<file path="src/rtl/cache_types_pkg.sv">
// Shared types and constants for the L1 cache hierarchy: arbiter state,
// requester identifiers and the pmem line/address geometry.
package cache_types_pkg;

    localparam int PMEM_ADDR_WIDTH = 32;
    localparam int PMEM_LINE_WIDTH = 256;

    typedef enum logic [1:0] {
        IDLE    = 2'd0,
        SERVE_I = 2'd1,
        SERVE_D = 2'd2
    } arb_state_e;

    typedef enum logic {
        REQ_I = 1'b0,
        REQ_D = 1'b1
    } req_id_e;

    // On a tie the requester that did not win last time is served.
    function automatic arb_state_e tie_winner(input req_id_e last_grant);
        arb_state_e winner;
        if (last_grant == REQ_I) begin
            winner = SERVE_D;
        end else begin
            winner = SERVE_I;
        end
        return winner;
    endfunction

endpackage

</file>
<file path="src/rtl/counter.sv">
// Generic wrapping event counter with synchronous clear (clear wins over enable).
module counter #(
    parameter int WIDTH = 32
) (
    input  logic             clk,
    input  logic             rst_n,
    input  logic             enable,
    input  logic             clear,
    output logic [WIDTH-1:0] out
);

    logic [WIDTH-1:0] count_r;

    // Count register: async reset, clear over increment, natural wrap.
    always_ff @(posedge clk or negedge rst_n) begin
        if (!rst_n) begin
            count_r <= '0;
        end else if (clear) begin
            count_r <= '0;
        end else if (enable) begin
            count_r <= count_r + WIDTH'(1);
        end else begin
            count_r <= count_r;
        end
    end

    assign out = count_r;

endmodule

</file>
<file path="src/rtl/l1_pmem_arbiter.sv">
// Round-robin arbiter sharing one pmem port between the L1I and L1D controllers.
// Grant is held from the arbitration cycle until the downstream response or an abort.
module l1_pmem_arbiter
    import cache_types_pkg::*;
#(
    parameter int ADDR_WIDTH = 32,
    parameter int LINE_WIDTH = 256
) (
    input  logic                  clk,
    input  logic                  rst_n,
    input  logic                  i_pmem_read,
    input  logic [ADDR_WIDTH-1:0] i_pmem_address,
    output logic [LINE_WIDTH-1:0] i_pmem_rdata,
    output logic                  i_pmem_resp,
    input  logic                  d_pmem_read,
    input  logic                  d_pmem_write,
    input  logic [ADDR_WIDTH-1:0] d_pmem_address,
    input  logic [LINE_WIDTH-1:0] d_pmem_wdata,
    output logic [LINE_WIDTH-1:0] d_pmem_rdata,
    output logic                  d_pmem_resp,
    output logic                  pmem_read,
    output logic                  pmem_write,
    output logic [ADDR_WIDTH-1:0] pmem_address,
    output logic [LINE_WIDTH-1:0] pmem_wdata,
    input  logic [LINE_WIDTH-1:0] pmem_rdata,
    input  logic                  pmem_resp,
    input  logic                  arb_conflict_clear,
    output logic [31:0]           arb_conflict_count
);

    arb_state_e state_r;
    req_id_e    last_grant_r;
    logic       i_req_s;
    logic       d_req_s;
    logic       conflict_s;

    assign i_req_s    = i_pmem_read;
    assign d_req_s    = d_pmem_read | d_pmem_write;
    assign conflict_s = (state_r == IDLE) & i_req_s & d_req_s;

    // Arbitration FSM and round-robin history.
    always_ff @(posedge clk or negedge rst_n) begin
        if (!rst_n) begin
            state_r      <= IDLE;
            last_grant_r <= REQ_I;
        end else begin
            case (state_r)
                IDLE: begin
                    if (i_req_s && d_req_s) begin
                        state_r <= tie_winner(last_grant_r);
                    end else if (d_req_s) begin
                        state_r <= SERVE_D;
                    end else if (i_req_s) begin
                        state_r <= SERVE_I;
                    end else begin
                        state_r <= IDLE;
                    end
                end
                SERVE_I: begin
                    // A response completes the transaction even if the strobe drops with it.
                    if (pmem_resp) begin
                        state_r      <= IDLE;
                        last_grant_r <= REQ_I;
                    end else if (!i_req_s) begin
                        state_r <= IDLE;
                    end else begin
                        state_r <= SERVE_I;
                    end
                end
                SERVE_D: begin
                    if (pmem_resp) begin
                        state_r      <= IDLE;
                        last_grant_r <= REQ_D;
                    end else if (!d_req_s) begin
                        state_r <= IDLE;
                    end else begin
                        state_r <= SERVE_D;
                    end
                end
                default: begin
                    state_r <= IDLE;
                end
            endcase
        end
    end

    // Downstream and response mux driven by the registered grant.
    always_comb begin
        pmem_read    = 1'b0;
        pmem_write   = 1'b0;
        pmem_address = '0;
        pmem_wdata   = '0;
        i_pmem_resp  = 1'b0;
        d_pmem_resp  = 1'b0;
        case (state_r)
            SERVE_I: begin
                pmem_read    = i_pmem_read;
                pmem_address = i_pmem_address;
                i_pmem_resp  = pmem_resp;
            end
            SERVE_D: begin
                pmem_read    = d_pmem_read;
                pmem_write   = d_pmem_write & ~d_pmem_read;
                pmem_address = d_pmem_address;
                pmem_wdata   = d_pmem_wdata;
                d_pmem_resp  = pmem_resp;
            end
            default: begin
                pmem_read = 1'b0;
            end
        endcase
    end

    // Read data fans out unqualified; only the resp pulse marks it valid.
    assign i_pmem_rdata = pmem_rdata;
    assign d_pmem_rdata = pmem_rdata;

    counter #(
        .WIDTH(32)
    ) u_conflict_cnt (
        .clk    (clk),
        .rst_n  (rst_n),
        .enable (conflict_s),
        .clear  (arb_conflict_clear),
        .out    (arb_conflict_count)
    );

endmodule

</file>
<file path="config.mk">
export PLATFORM = asap7
export DESIGN_NAME = l1_pmem_arbiter
export DESIGN_NICKNAME = d
export VERILOG_FILES = /design/src/rtl/cache_types_pkg.sv /design/src/rtl/counter.sv /design/src/rtl/l1_pmem_arbiter.sv
export SDC_FILE = /design/constraint.sdc
export NUM_CORES = 1
export LEC_CHECK = 0
export ABC_AREA = 1
export BUFFER_PORTS_ARGS = -buffer_cell BUFx2_ASAP7_75t_R
export CAP_MARGIN = 20
export CORE_AREA = 1 1 47.4 47.6
export CORNER = BC
export CTS_BUF_LIST = BUFx16f_ASAP7_75t_R
export DETAILED_ROUTE_END_ITERATION = 12
export DIE_AREA = 0 0 48.4 48.6
export HOLD_SLACK_MARGIN = 8.0
export PLACE_DENSITY_LB_ADDON = 0.1
export SYNTH_ARGS = -nofsm -noshare
export SYNTH_HDL_FRONTEND = slang
export SYNTH_SLANG_ARGS = --single-unit
</file>
<file path="constraint.sdc">
# times in ps, capacitances in fF
create_clock -name clk -period 316 [get_ports clk]
set_input_delay 15.8 -clock clk [delete_from_list [all_inputs] [get_ports clk]]
set_output_delay 15.8 -clock clk [all_outputs]
set_load 2 [all_outputs]
</file>
# ---- Word level (Yosys, flattened, before mapping)
# Index checks and enable logic that the tools add are counted.
dict set report word_totals {
  output_inout_bits 836
  in_bits 583
  regBits 35
  word_cells 37
}
dict set report op_classes {
  reduce_logical 5
  n_addsub 1
  bitwise_logic 5
  eq_ne 4
  n_mux 19
}
# cell count
set op_table {}
lappend op_table {{$mux W256} 1}
lappend op_table {{$mux W32} 2}
lappend op_table {{$pmux W32 S2} 1}
lappend op_table {{$add A32 B1 Y32 const B} 1}
lappend op_table {{$mux W2} 5}
lappend op_table {{$mux W1} 7}
lappend op_table {{$pmux W2 S3} 1}
lappend op_table {{$ne A2 B2 Y1 const B} 2}
lappend op_table {{$pmux W1 S2} 2}
lappend op_table {{$reduce_bool A2 Y1} 2}
lappend op_table {{$and A1 B1 Y1} 3}
lappend op_table {{$reduce_and A3 Y1} 1}
lappend op_table {{$eq A2 B1 Y1 const B} 1}
lappend op_table {{$eq A2 B2 Y1 const B} 1}
lappend op_table {{$logic_not A2 Y1} 1}
lappend op_table {{$logic_and A1 B1 Y1} 1}
lappend op_table {{$not A1 Y1} 1}
lappend op_table {{$or A1 B1 Y1} 1}

# ---- Longest topological paths before layout
# Gate-level depths: netlist of run 1.
dict set report depth {
  ltp_word 5
  ltp_mapped 8
  depth_no_buf 7
}

# ---- By module
# From an unflattened synthesis of run 1, not the netlist that was laid out.
dict set report unflattened {
  cells_unflattened 1244
  hier_area_um2 115.721
}
# module area_per_inst_um2 cells_each seq_area_each_um2 instances
set modules_own_cells {}
lappend modules_own_cells {l1_pmem_arbiter 79.578 960 1.137 1}
lappend modules_own_cells {counter 36.144 284 12.131 1}

# ---- Least setup slack after synthesis of run 1
# No wires, ideal clock.
dict set report synth_path {
  path_type {flip-flop to flip-flop}
  from {register state_r[1]}
  to {register u_conflict_cnt.count_r[22], in the netlist u_conflict_cnt.out[22]}
  n_path_buf 1
  path_stages_with_launch 7
  setup_slack_ps 141.4
  required_ps 301.1
  arrival_time_ps 159.7
  synth_period_minus_slack_ps 174.6
  setup_time_ps 14.9
  path_cell_list {DFFASRHQNx1 -> NAND3x2 -> NOR2x2 -> BUFx12f -> NAND3x1 -> NOR3x1 -> NOR2x1}
}
dict set report synth_between {
  elab_chain_len 4
}
# element line_no
set synth_rtl {}
lappend synth_rtl {{start: declaration} l1_pmem_arbiter.sv:31} ;# arb_state_e state_r;
lappend synth_rtl {{start signal: assignment} l1_pmem_arbiter.sv:50} ;# state_r <= tie_winner(last_grant_r);
lappend synth_rtl {{$logic_not A2 Y1} l1_pmem_arbiter.sv:39} ;# assign conflict_s = (state_r == IDLE) & i_req_s & d_req_s;
lappend synth_rtl {{$and A1 B1 Y1 (2 in series)} l1_pmem_arbiter.sv:39}
lappend synth_rtl {{$reduce_bool A2 Y1 (no line)} -}
lappend synth_rtl {{end signal: assignment} counter.sv:21} ;# count_r <= count_r + WIDTH'(1);
lappend synth_rtl {{end signal: assignment} counter.sv:23} ;# count_r <= count_r;
lappend synth_rtl {{end: declaration} counter.sv:12} ;# logic [WIDTH-1:0] count_r;
# No other way between the ends.
# A chain may end at the register's enable or synchronous reset.

# ---- Final worst setup path of run 1
dict set report layout_path {
  from {register state_r[0]}
  to {output pmem_wdata[69]}
}
dict set report layout_between {
  elab_chain_len 2
}
# element line_no
set layout_rtl {}
lappend layout_rtl {{$eq A2 B2 Y1} l1_pmem_arbiter.sv:95} ;# case (state_r)
lappend layout_rtl {{$mux W256} l1_pmem_arbiter.sv:95}
lappend layout_rtl {{end: declaration} l1_pmem_arbiter.sv:24} ;# output logic [LINE_WIDTH-1:0] pmem_wdata,
# No other way between the ends.

==> reports/results.ini, run 1 <==
[outcome]
status=complete, no violations

[placed_design]
gp_congestion=0.566
hpwlAfterDp_um=12700
dp_slack_ps=45.7
portBuffers=650

[yosys]
async_reset_ff_share_pct=100
synth_cells=1179
synth_top_area_cell=BUFx2
yosys_warnings=1
ys_seq_elements=35
seq_area_frac_synth_pct=12.1
synth_top_area_share_pct=38.3
synth_area_leaders=BUFx2 38%, AND3x1 21%, DFFASRHQNx1 12%, NOR2x1 4.5%, AO22x1 3.9%
synthFlopType=DFFASRHQNx1
netlist_area_um2=110
postSynthAreaPerCell_um2=0.0930
synth.distinct_cells=27

[routing]
drc=0
first_iter_violations=129
wl_um=13600
dr.pass1.iters=4
antenna_left=0
vias=11633
wire_per_inst_um=7.86
vias_per_cell=6.70

[power]
power_density_nw_per_um2=17400
leakagePower_nw=72.0
vdd_drop_max_v=0.00292

[critical_path]
crit_path_start_kind=register
crit_path_cell_trace=BUFx6f > BUFx6f > AND3x1 > BUFx2
critPathCaptureType=output port
critical_path.reg2reg.endpoint=u_conflict_cnt.out[28]
crit_required_ps=300
worstPathArrival_ps=294
critPathMaxStageDelay_ps=57
path_max_fanout=75
critPathSlowestCell=DFFASRHQNx1
rrSetupSlack_ps=77
cp_common_cell=BUFx6f
critPathKind=reg -> out
r2r-start=state_r[1]
ff2ff_path_depth=7

[sta]
max_freq_mhz=3230
fin_ws_ps=6.25
fin_crit_ps=310
finalSetupTns_ps=0
finClkSkew_ps=2.41
hold_viol_final=0
hold_ws_ps=5.70
slew_viol_final=0
worstMarginPinSlew_ps=200
final.period_utilization_pct=98.0
rsz0062_at_grt=no
setup_viol=0
slew_headroom_pct=37.6

[finish]
fin_nets=1888
n_antenna_cell=0
drive_gt1_share_pct=55.0
utilization_pct=6.15
area_growth_pct=20.5

[global_routing]
gr-total-overflow=0
grt_pass1_wl_um=15700
grt_use_total_pct=6.58
grt_max_degree=76
grt_pass1_vias=10508

[clock_tree]
cts_tree=built
clock-sinks=35
cts-root-buf=BUFx16f
clock_path_buffers=2
cts.clk_slew.worst_paths_ps=10
numCtsBuffers=5
clk_latency_ps=33
cts_max_level=2
cts_setup_buffers=0

[floorplanning]
die_area_um2=2350
die_h_um=48.6
die_width_um=48.4
core_area_um2=2150
start_util_pct=5.10
rows=172
ios=1419

[hold_path]
min_path_type=in -> async

[run]
maxCapViolations=0

## power breakdown
part	internal (W)	total, W	switching, W
clock	0.000145	0.000225	0.0000807
sequential	0.000110	0.000126	0.0000163
combinational	0.000768	0.00194	0.00118
total	0.00102	0.00230	0.00127
## sequential cells by signal, summed over array words and instances, names as in the netlist
signal	flops
last_grant_r	1
state_r	2
u_conflict_cnt.out	32
## repair_timing
item                       CTS  global route
setup endpoints to repair    0             5
gates resized for setup      0             1
hold buffers                 0             0
## cell usage after synthesis (all sizes together), types with 8 or more instances
cell type,count
AND2,9
AND3,263
OAI21,20
NOR3,15
DFFASRHQN,35
BUF,587
AO22,33
AOI21,8
NAND3,19
INV,51
NOR2,66
NAND2,56
## metal layers
layer	part of all wire (%)	global-route usage [%]	up-vias	routed length (um)
M1	-	-	3525	-
M2	31	11.0	5667	4190
M3	36	10.3	1081	4880
M4	21	7.30	948	2810
M5	9.5	3.37	384	1290
M6	3.4	2.16	28	459
M7	0.022	0	-	3
## how the worst max path moves through the flow
stage	slack (ps)	cells after the start	start	endpoint
3_5_place_dp	46	5	state_r[0]	pmem_address[31]
5_1_grt	1	4	state_r[0]	pmem_wdata[65]
2_1_floorplan	141	6	state_r[1]	u_conflict_cnt.out[22]
4_1_cts	7	5	state_r[0]	pmem_address[31]
6_report	6	4	state_r[0]	pmem_wdata[69]
3_3_place_gp	44	5	state_r[0]	pmem_address[31]
## logic make-up after synthesis
| family | share of synthesized area [%] |
|---|---|
| and+or+nand+nor | 37.6 |
| buffers and inverters | 41.6 |
| other | 0.0399 |
| DFF | 12.1 |
| AOI/OAI and AO/OA | 8.71 |
## cells in the final DEF (no fill, tap or decap), drive strengths merged
master,instances
TIEHI,35
OA21,6
AOI211,3
OAI21,20
NOR3,15
NAND2,56
AND2,9
AO32,1
AOI21,8
NAND3,19
INV,52
AOI221,1
AO21,3
DFFASRHQN,35
BUF,677
AND3,263
OA211,2
AO22,33
NOR2,66
## per-stage QoR
stage	power, W	instance area (um2)	std cells
after CTS	0.00238	132	1735
after global placement	0.00214	131	1729
final	0.00230	132	1735
after detailed placement	0.00214	131	1729
after floorplan	0.00138	111	1213
after global routing	0.00245	132	1735
## critical path, delay by kind of cell (launching register included)
| kind | cells | cell delay (ps) |
|---|---|---|
| buf+inv | 3 | 80 |
| flops | 1 | 57 |
| simple gates | 1 | 33 |
## cell type report
class | count | area (um2)
Clock buffer | 5 | 1.60
Clock inverter | 1 | 0.0437
Fill cell | 8109 | 2020
Inverter | 51 | 2.29
Multi-Input combinational cell | 505 | 50.9
Sequential cell | 35 | 13.3
Tap cell | 431 | 12.6
Tie cell | 35 | 1.53
Timing Repair Buffer | 672 | 50.1
Note: power is estimated with default switching activity, not from simulation.
==> inputs of run 2 (changes only) <==
--- a/config.mk
+++ b/config.mk
@@ -8,13 +8,14 @@
 export ABC_AREA = 1
 export BUFFER_PORTS_ARGS = -buffer_cell BUFx2_ASAP7_75t_R
 export CAP_MARGIN = 20
-export CORE_AREA = 1 1 47.4 47.6
+export CORE_AREA = 1 1 47.7 47.9
 export CORNER = BC
 export CTS_BUF_LIST = BUFx16f_ASAP7_75t_R
 export DETAILED_ROUTE_END_ITERATION = 12
-export DIE_AREA = 0 0 48.4 48.6
+export DIE_AREA = 0 0 48.7 48.9
 export HOLD_SLACK_MARGIN = 8.0
 export PLACE_DENSITY_LB_ADDON = 0.1
 export SYNTH_ARGS = -nofsm -noshare
 export SYNTH_HDL_FRONTEND = slang
 export SYNTH_SLANG_ARGS = --single-unit
+export TNS_END_PERCENT = 1
==> run 2 against run 1 <==
  * Routed wire length is 16% lower
  * Setup slack improved by 16 ps
  * Sequential power hardly changed
  * Non-clock buffer count up 5
==> reports/results.ini, run 2 (synthesis gave the netlist of run 1 again) <==
[outcome]
status=complete, no violations

[clock_tree]
cts.clk_slew.worst_paths_ps=9  ; about the same
clk_latency_ps=33  ; about the same
clock-sinks=35  ; unchanged
cts-root-buf=BUFx16f
cts_setup_buffers=0  ; unchanged
numCtsBuffers=5  ; unchanged
cts_max_level=2  ; unchanged
clock_path_buffers=2  ; unchanged
cts_tree=built

[sta]
finClkSkew_ps=2.02  ; -0.392 ps
rsz0062_at_grt=no
setup_viol=0  ; unchanged
fin_ws_ps=22.5  ; +16.3 ps
slew_viol_final=0  ; unchanged
slew_headroom_pct=49.8  ; +12 points
worstMarginPinSlew_ps=161  ; -39.2 ps
hold_viol_final=0  ; unchanged
fin_crit_ps=293  ; -16.3 ps
finalSetupTns_ps=0  ; unchanged
final.period_utilization_pct=92.9  ; -5.1 points
max_freq_mhz=3410  ; +5.5%

[routing]
vias_per_cell=6.42  ; -4.2%
drc=0  ; unchanged
antenna_left=0  ; unchanged
dr.pass1.iters=4  ; unchanged
first_iter_violations=136  ; +5.4%
m4_length_um=2000  ; -29%
wire_per_inst_um=6.60  ; -16%
wl_um=11500  ; -16%
highest_layer=M7
vias=11199  ; -3.7%
m2_length_um=3510  ; -16%
m3_wirelength_um=4280  ; -12%

[hold_path]
hp-start=pmem_resp
min_path_type=in -> reg

[finish]
fin_nets=1893  ; +0.26%
fillCellCount=8154  ; +0.55%
mostFrequentLayoutCell=BUFx2
largest_register_ffs=32  ; unchanged
finalInstanceArea_um2=132  ; about the same
drive_gt1_share_pct=55.1  ; +0.16 points
n_antenna_cell=0  ; unchanged
final_cell_mix=655 x BUFx2, 263 x AND3x1, 57 x NOR2x1, 49 x INVx1, 49 x NAND2x1
area_growth_pct=20.6  ; about the same

[floorplanning]
die_area_um2=2380  ; +1.2%
ios=1419  ; unchanged
die_width_um=48.7  ; +0.62%
rows=173  ; +0.58%
start_util_pct=5.03  ; -0.065 points
die_h_um=48.9  ; +0.62%
core_area_um2=2180  ; +1.3%

[run]
maxCapViolations=0  ; unchanged

[critical_path]
rrSetupSlack_ps=90  ; +14 ps
critPathCaptureType=output port
worstPathArrival_ps=278  ; -16 ps
path_max_fanout=68  ; -9.3%
crit_path_start=state_r[0]
crit_path_start_kind=register
r2r-start=state_r[0]
crit_required_ps=300  ; about the same
critPathKind=reg -> out

[global_routing]
grt_use_total_pct=5.47  ; -1.1 points
grt_max_degree=80  ; +5.3%
grt_pass1_wl_um=13500  ; -14%
grt_pass1_vias=10811  ; +2.9%
gr-total-overflow=0  ; unchanged

[power]
power_density_nw_per_um2=17300  ; -0.56%
clkPwrFrac_pct=10.2  ; +0.4 points
power.switching_w=0.00128  ; +0.27%
comb_power_share_pct=84.3  ; -0.4 points
p_seq_share_pct=5.5  ; about the same
p_int_w=0.00101  ; -1.5%
leakagePower_nw=71.8  ; -0.24%
vdd_drop_max_v=0.00464  ; +59%
power_w=0.00228  ; -0.53%
switching_share_pct=55.9  ; +0.45 points

[placed_design]
dp_slack_ps=88.3  ; +42.6 ps
portBuffers=650  ; unchanged
hpwlAfterDp_um=10600  ; -17%
gp_congestion=0.643  ; +13%
place_area_um2=130  ; -0.31%

## run 2: cell count changes in the layout (fill, tap and decap cells not counted)
cell / previous run / this run
BUFx2: 650 / 655
BUFx3: 14 / 17
BUFx6f: 7 / 5
BUFx24: 1 / 0
INVx2: 2 / 3
INVx4: 0 / 1
NOR2x1: 56 / 57
NOR2x2: 10 / 9
## run 2: final cells by class
class,instances,area (um2),area share (%)
tie,35,1.53,1.16
inverter,51,2.29,1.73
clock buffer,5,1.60,1.21
sequential,35,13.3,10.0
timing repair buffer,677,50.0,37.8
clock inverter,3,0.190,0.143
tap,433,12.6,9.55
multi-input combinational,505,50.8,38.4
## run 2: path summary, 6_finish.rpt
kind,endpoint,cells after the start
worst max-delay path,pmem_wdata[34],4
worst min-delay path,state_r[1],4
worst max register to register,u_conflict_cnt.out[8],7
worst min register to register,last_grant_r,2
max in group asynchronous,u_conflict_cnt.out[2],2
min in group asynchronous,u_conflict_cnt.out[30],2
## run 2: critical path: stages (launching register included)
cell	delay [ps]
DFFASRHQNx1	63
BUFx6f	25
BUFx6f	34
AND3x1	34
BUFx2	18
## run 2: per-stage QoR
stage          cells  hold WS (ps)  util, %
5_1_grt         1744          13.8     6.07
6_report        1744          11.9     6.07
2_1_floorplan   1213         -1.10        -
4_1_cts         1744          10.7     6.07
3_5_place_dp    1731          31.7     5.97
3_3_place_gp    1731          31.7     5.97
## run 2: power by group through the flow
stage	combinational, W	clock, W	sequential (W)
floorplan	0.00125	0	0.000121
global placement	0.00202	0	0.000128
detailed placement	0.00201	0	0.000129
CTS	0.00202	0.000242	0.000127
global route	0.00208	0.000246	0.000128
finish	0.00192	0.000233	0.000126
## run 2: layer usage
metal  up-vias  track usage (%)
M4         862             4.96
M6          26             2.35
M7           -                0
M3         970             9.03
M2        5376             9.06
M1        3537                -
M5         428             3.01
## run 2: what timing repair did
| item | CTS | global route |
|---|---|---|
| hold buffers | 5 | 0 |
| resized for setup | 0 | 0 |
| hold endpoints to repair | 3 | 0 |
==> inputs of run 3 (changes only) <==
--- a/config.mk
+++ b/config.mk
@@ -10,11 +10,11 @@
 export CAP_MARGIN = 20
 export CORE_AREA = 1 1 47.7 47.9
 export CORNER = BC
-export CTS_BUF_LIST = BUFx16f_ASAP7_75t_R
+export CTS_BUF_LIST = BUFx8_ASAP7_75t_R
 export DETAILED_ROUTE_END_ITERATION = 12
 export DIE_AREA = 0 0 48.7 48.9
 export HOLD_SLACK_MARGIN = 8.0
-export PLACE_DENSITY_LB_ADDON = 0.1
+export PLACE_DENSITY = 0.3
 export SYNTH_ARGS = -nofsm -noshare
 export SYNTH_HDL_FRONTEND = slang
 export SYNTH_SLANG_ARGS = --single-unit
==> run 3 against run 2 <==
  * Power shrank 2.3%
  * Final area shrank 0.42%
  * Critical path type unchanged
  * Clock power shrank 36%
  * First-iteration DRC count grew 40%
  * Via count grew 6.8%
  * Hold slack lost 5.2 ps
  * Largest power group unchanged
  * Highest routed layer unchanged
==> reports/results.ini, run 3 (synthesis gave the netlist of run 1 again) <==
[critical_path]
worstPathArrival_ps=294  ; +16 ps
crit_required_ps=300  ; about the same
critPathKind=reg -> out
crit_path_start_kind=register
critPathCaptureType=output port
path_max_fanout=93  ; +37%

[finish]
area_growth_pct=20.1
final_cell_mix=656 x BUFx2, 263 x AND3x1, 57 x NOR2x1, 49 x NAND2x1, 48 x INVx1
fillCellCount=8140  ; -0.17%
drive_gt1_share_pct=55.3  ; +0.11 points
largest_register_ffs=32  ; unchanged
mostFrequentLayoutCell=BUFx2
n_antenna_cell=0  ; unchanged
fin_cells=1745  ; +0.057%
fin_nets=1894  ; +0.053%

[clock_tree]
cts_tree=built
clock_path_buffers=2  ; unchanged
clk_latency_ps=39  ; +6 ps
cts_max_level=2  ; unchanged
numCtsBuffers=5  ; unchanged
cts_resized=0  ; unchanged
cts.clk_slew.worst_paths_ps=12  ; +3 ps
clock-sinks=35  ; unchanged
cts-root-buf=BUFx8

[routing]
vias_per_cell=6.85  ; +6.7%
antenna_left=0  ; unchanged
wl_um=16500  ; +43%
vias=11956  ; +6.8%
dr.pass1.iters=4  ; unchanged
wire_per_inst_um=9.43  ; +43%
first_iter_violations=190  ; +40%
drc=0  ; unchanged

[outcome]
status=complete, no violations

[floorplanning]
die_h_um=48.9  ; unchanged
ios=1419  ; unchanged
die_area_um2=2380  ; unchanged
rows=173  ; unchanged
start_util_pct=5.03  ; unchanged
die_width_um=48.7  ; unchanged
core_area_um2=2180  ; unchanged

[sta]
fin_crit_ps=309  ; +15.8 ps
finClkSkew_ps=3.64  ; +1.63 ps
finalSetupTns_ps=0  ; unchanged
hold_viol_final=0  ; unchanged
hold_ws_ps=6.78  ; -5.17 ps
setup_viol=0  ; unchanged
fin_ws_ps=6.69  ; -15.8 ps
rsz0062_at_grt=no
final.period_utilization_pct=97.9  ; +5.0 points
max_freq_mhz=3230  ; -5.1%
slew_headroom_pct=17.9  ; -32 points
worstMarginPinSlew_ps=263  ; +102 ps
slew_viol_final=0  ; unchanged

[power]
power_density_nw_per_um2=16900  ; -1.9%
vdd_drop_max_v=0.00308  ; -34%
leakagePower_nw=71.1  ; -1.0%

[global_routing]
gr-total-overflow=0  ; unchanged
grt_pass1_vias=10740  ; -0.66%
grtUsagem4_pct=10.4  ; +5.5 points
grt_pass1_wl_um=18400  ; +36%
busiest_layer=M2
grt_use_total_pct=7.83  ; +2.4 points
grt_max_degree=94  ; +18%
grtUsagem2_pct=10.7  ; +1.6 points
grt_use_m3_pct=9.96  ; +0.93 points

[placed_design]
place_inst=1729  ; -0.12%
dp_slack_ps=75.0  ; -13.3 ps
gp_congestion=0.650  ; +1.2%
hpwlAfterDp_um=15500  ; +46%
portBuffers=650  ; unchanged

[run]
maxCapViolations=0  ; unchanged

[hold_path]
min_path_type=in -> async

[run 3: cell count changes in the layout (fill, tap and decap cells not counted), sizes merged]
cell,change
BUF,+1
[run 3: path summary, 6_finish.rpt]
| check | startpoint | endpoint | slack (ps) | cells after the start |
|---|---|---|---|---|
| max in group asynchronous | rst_n | state_r[0] | 264 | 2 |
| max | state_r[0] | pmem_wdata[98] | 7 | 4 |
| min | rst_n | u_conflict_cnt.out[20] | 7 | 2 |
| min reg2reg | u_conflict_cnt.out[13] | u_conflict_cnt.out[13] | 52 | 1 |
| min in group clk | d_pmem_write | state_r[0] | 14 | 4 |
| max reg2reg | state_r[1] | u_conflict_cnt.out[22] | 92 | 7 |
[run 3: metal layers]
| layer | part of all wire (%) | vias to the layer above | routed length, um |
|---|---|---|---|
| M7 | 0.41 | - | 67 |
| M6 | 4.5 | 56 | 742 |
| M5 | 17 | 335 | 2740 |
| M4 | 25 | 1058 | 4060 |
| M3 | 29 | 1267 | 4710 |
| M2 | 25 | 5701 | 4140 |
| M1 | - | 3539 | - |
[run 3: what timing repair did]
action,in CTS,in global routing
hold buffers,6,0
setup buffers,0,2
setup endpoints to repair,0,2
endpoints found under the hold margin,26,0
[run 3: critical path: stages (launching register included)]
cell	delay (ps)
DFFASRHQNx1	57
BUFx6f	24
BUFx6f	24
AND3x1	37
BUFx2	18
[run 3: cell type report]
class | instances | area (um2) | area share [%]
Tap cell | 433 | 12.6 | 9.59
Tie cell | 35 | 1.53 | 1.16
Inverter | 51 | 2.29 | 1.74
Timing Repair Buffer | 678 | 50.1 | 38.0
Clock buffer | 5 | 0.875 | 0.664
Multi-Input combinational cell | 505 | 50.8 | 38.6
Clock inverter | 3 | 0.233 | 0.177
Sequential cell | 35 | 13.3 | 10.1
[run 3: power by group]
group	switching (W)	leakage, nW	internal, W	total, W
sequential	0.0000126	3.53	0.000109	0.000122
clock	0.0000732	0.924	0.0000769	0.000150
combinational	0.00119	66.6	0.000766	0.00196
[run 3: stage by stage]
stage / instance area [um2] / utilization (%) / power (W)
after floorplan: 111 / - / 0.00138
after global placement: 130 / 5.97 / 0.00212
after detailed placement: 130 / 5.97 / 0.00210
after CTS: 132 / 6.04 / 0.00227
after global routing: 132 / 6.04 / 0.00235
final: 132 / 6.04 / 0.00223
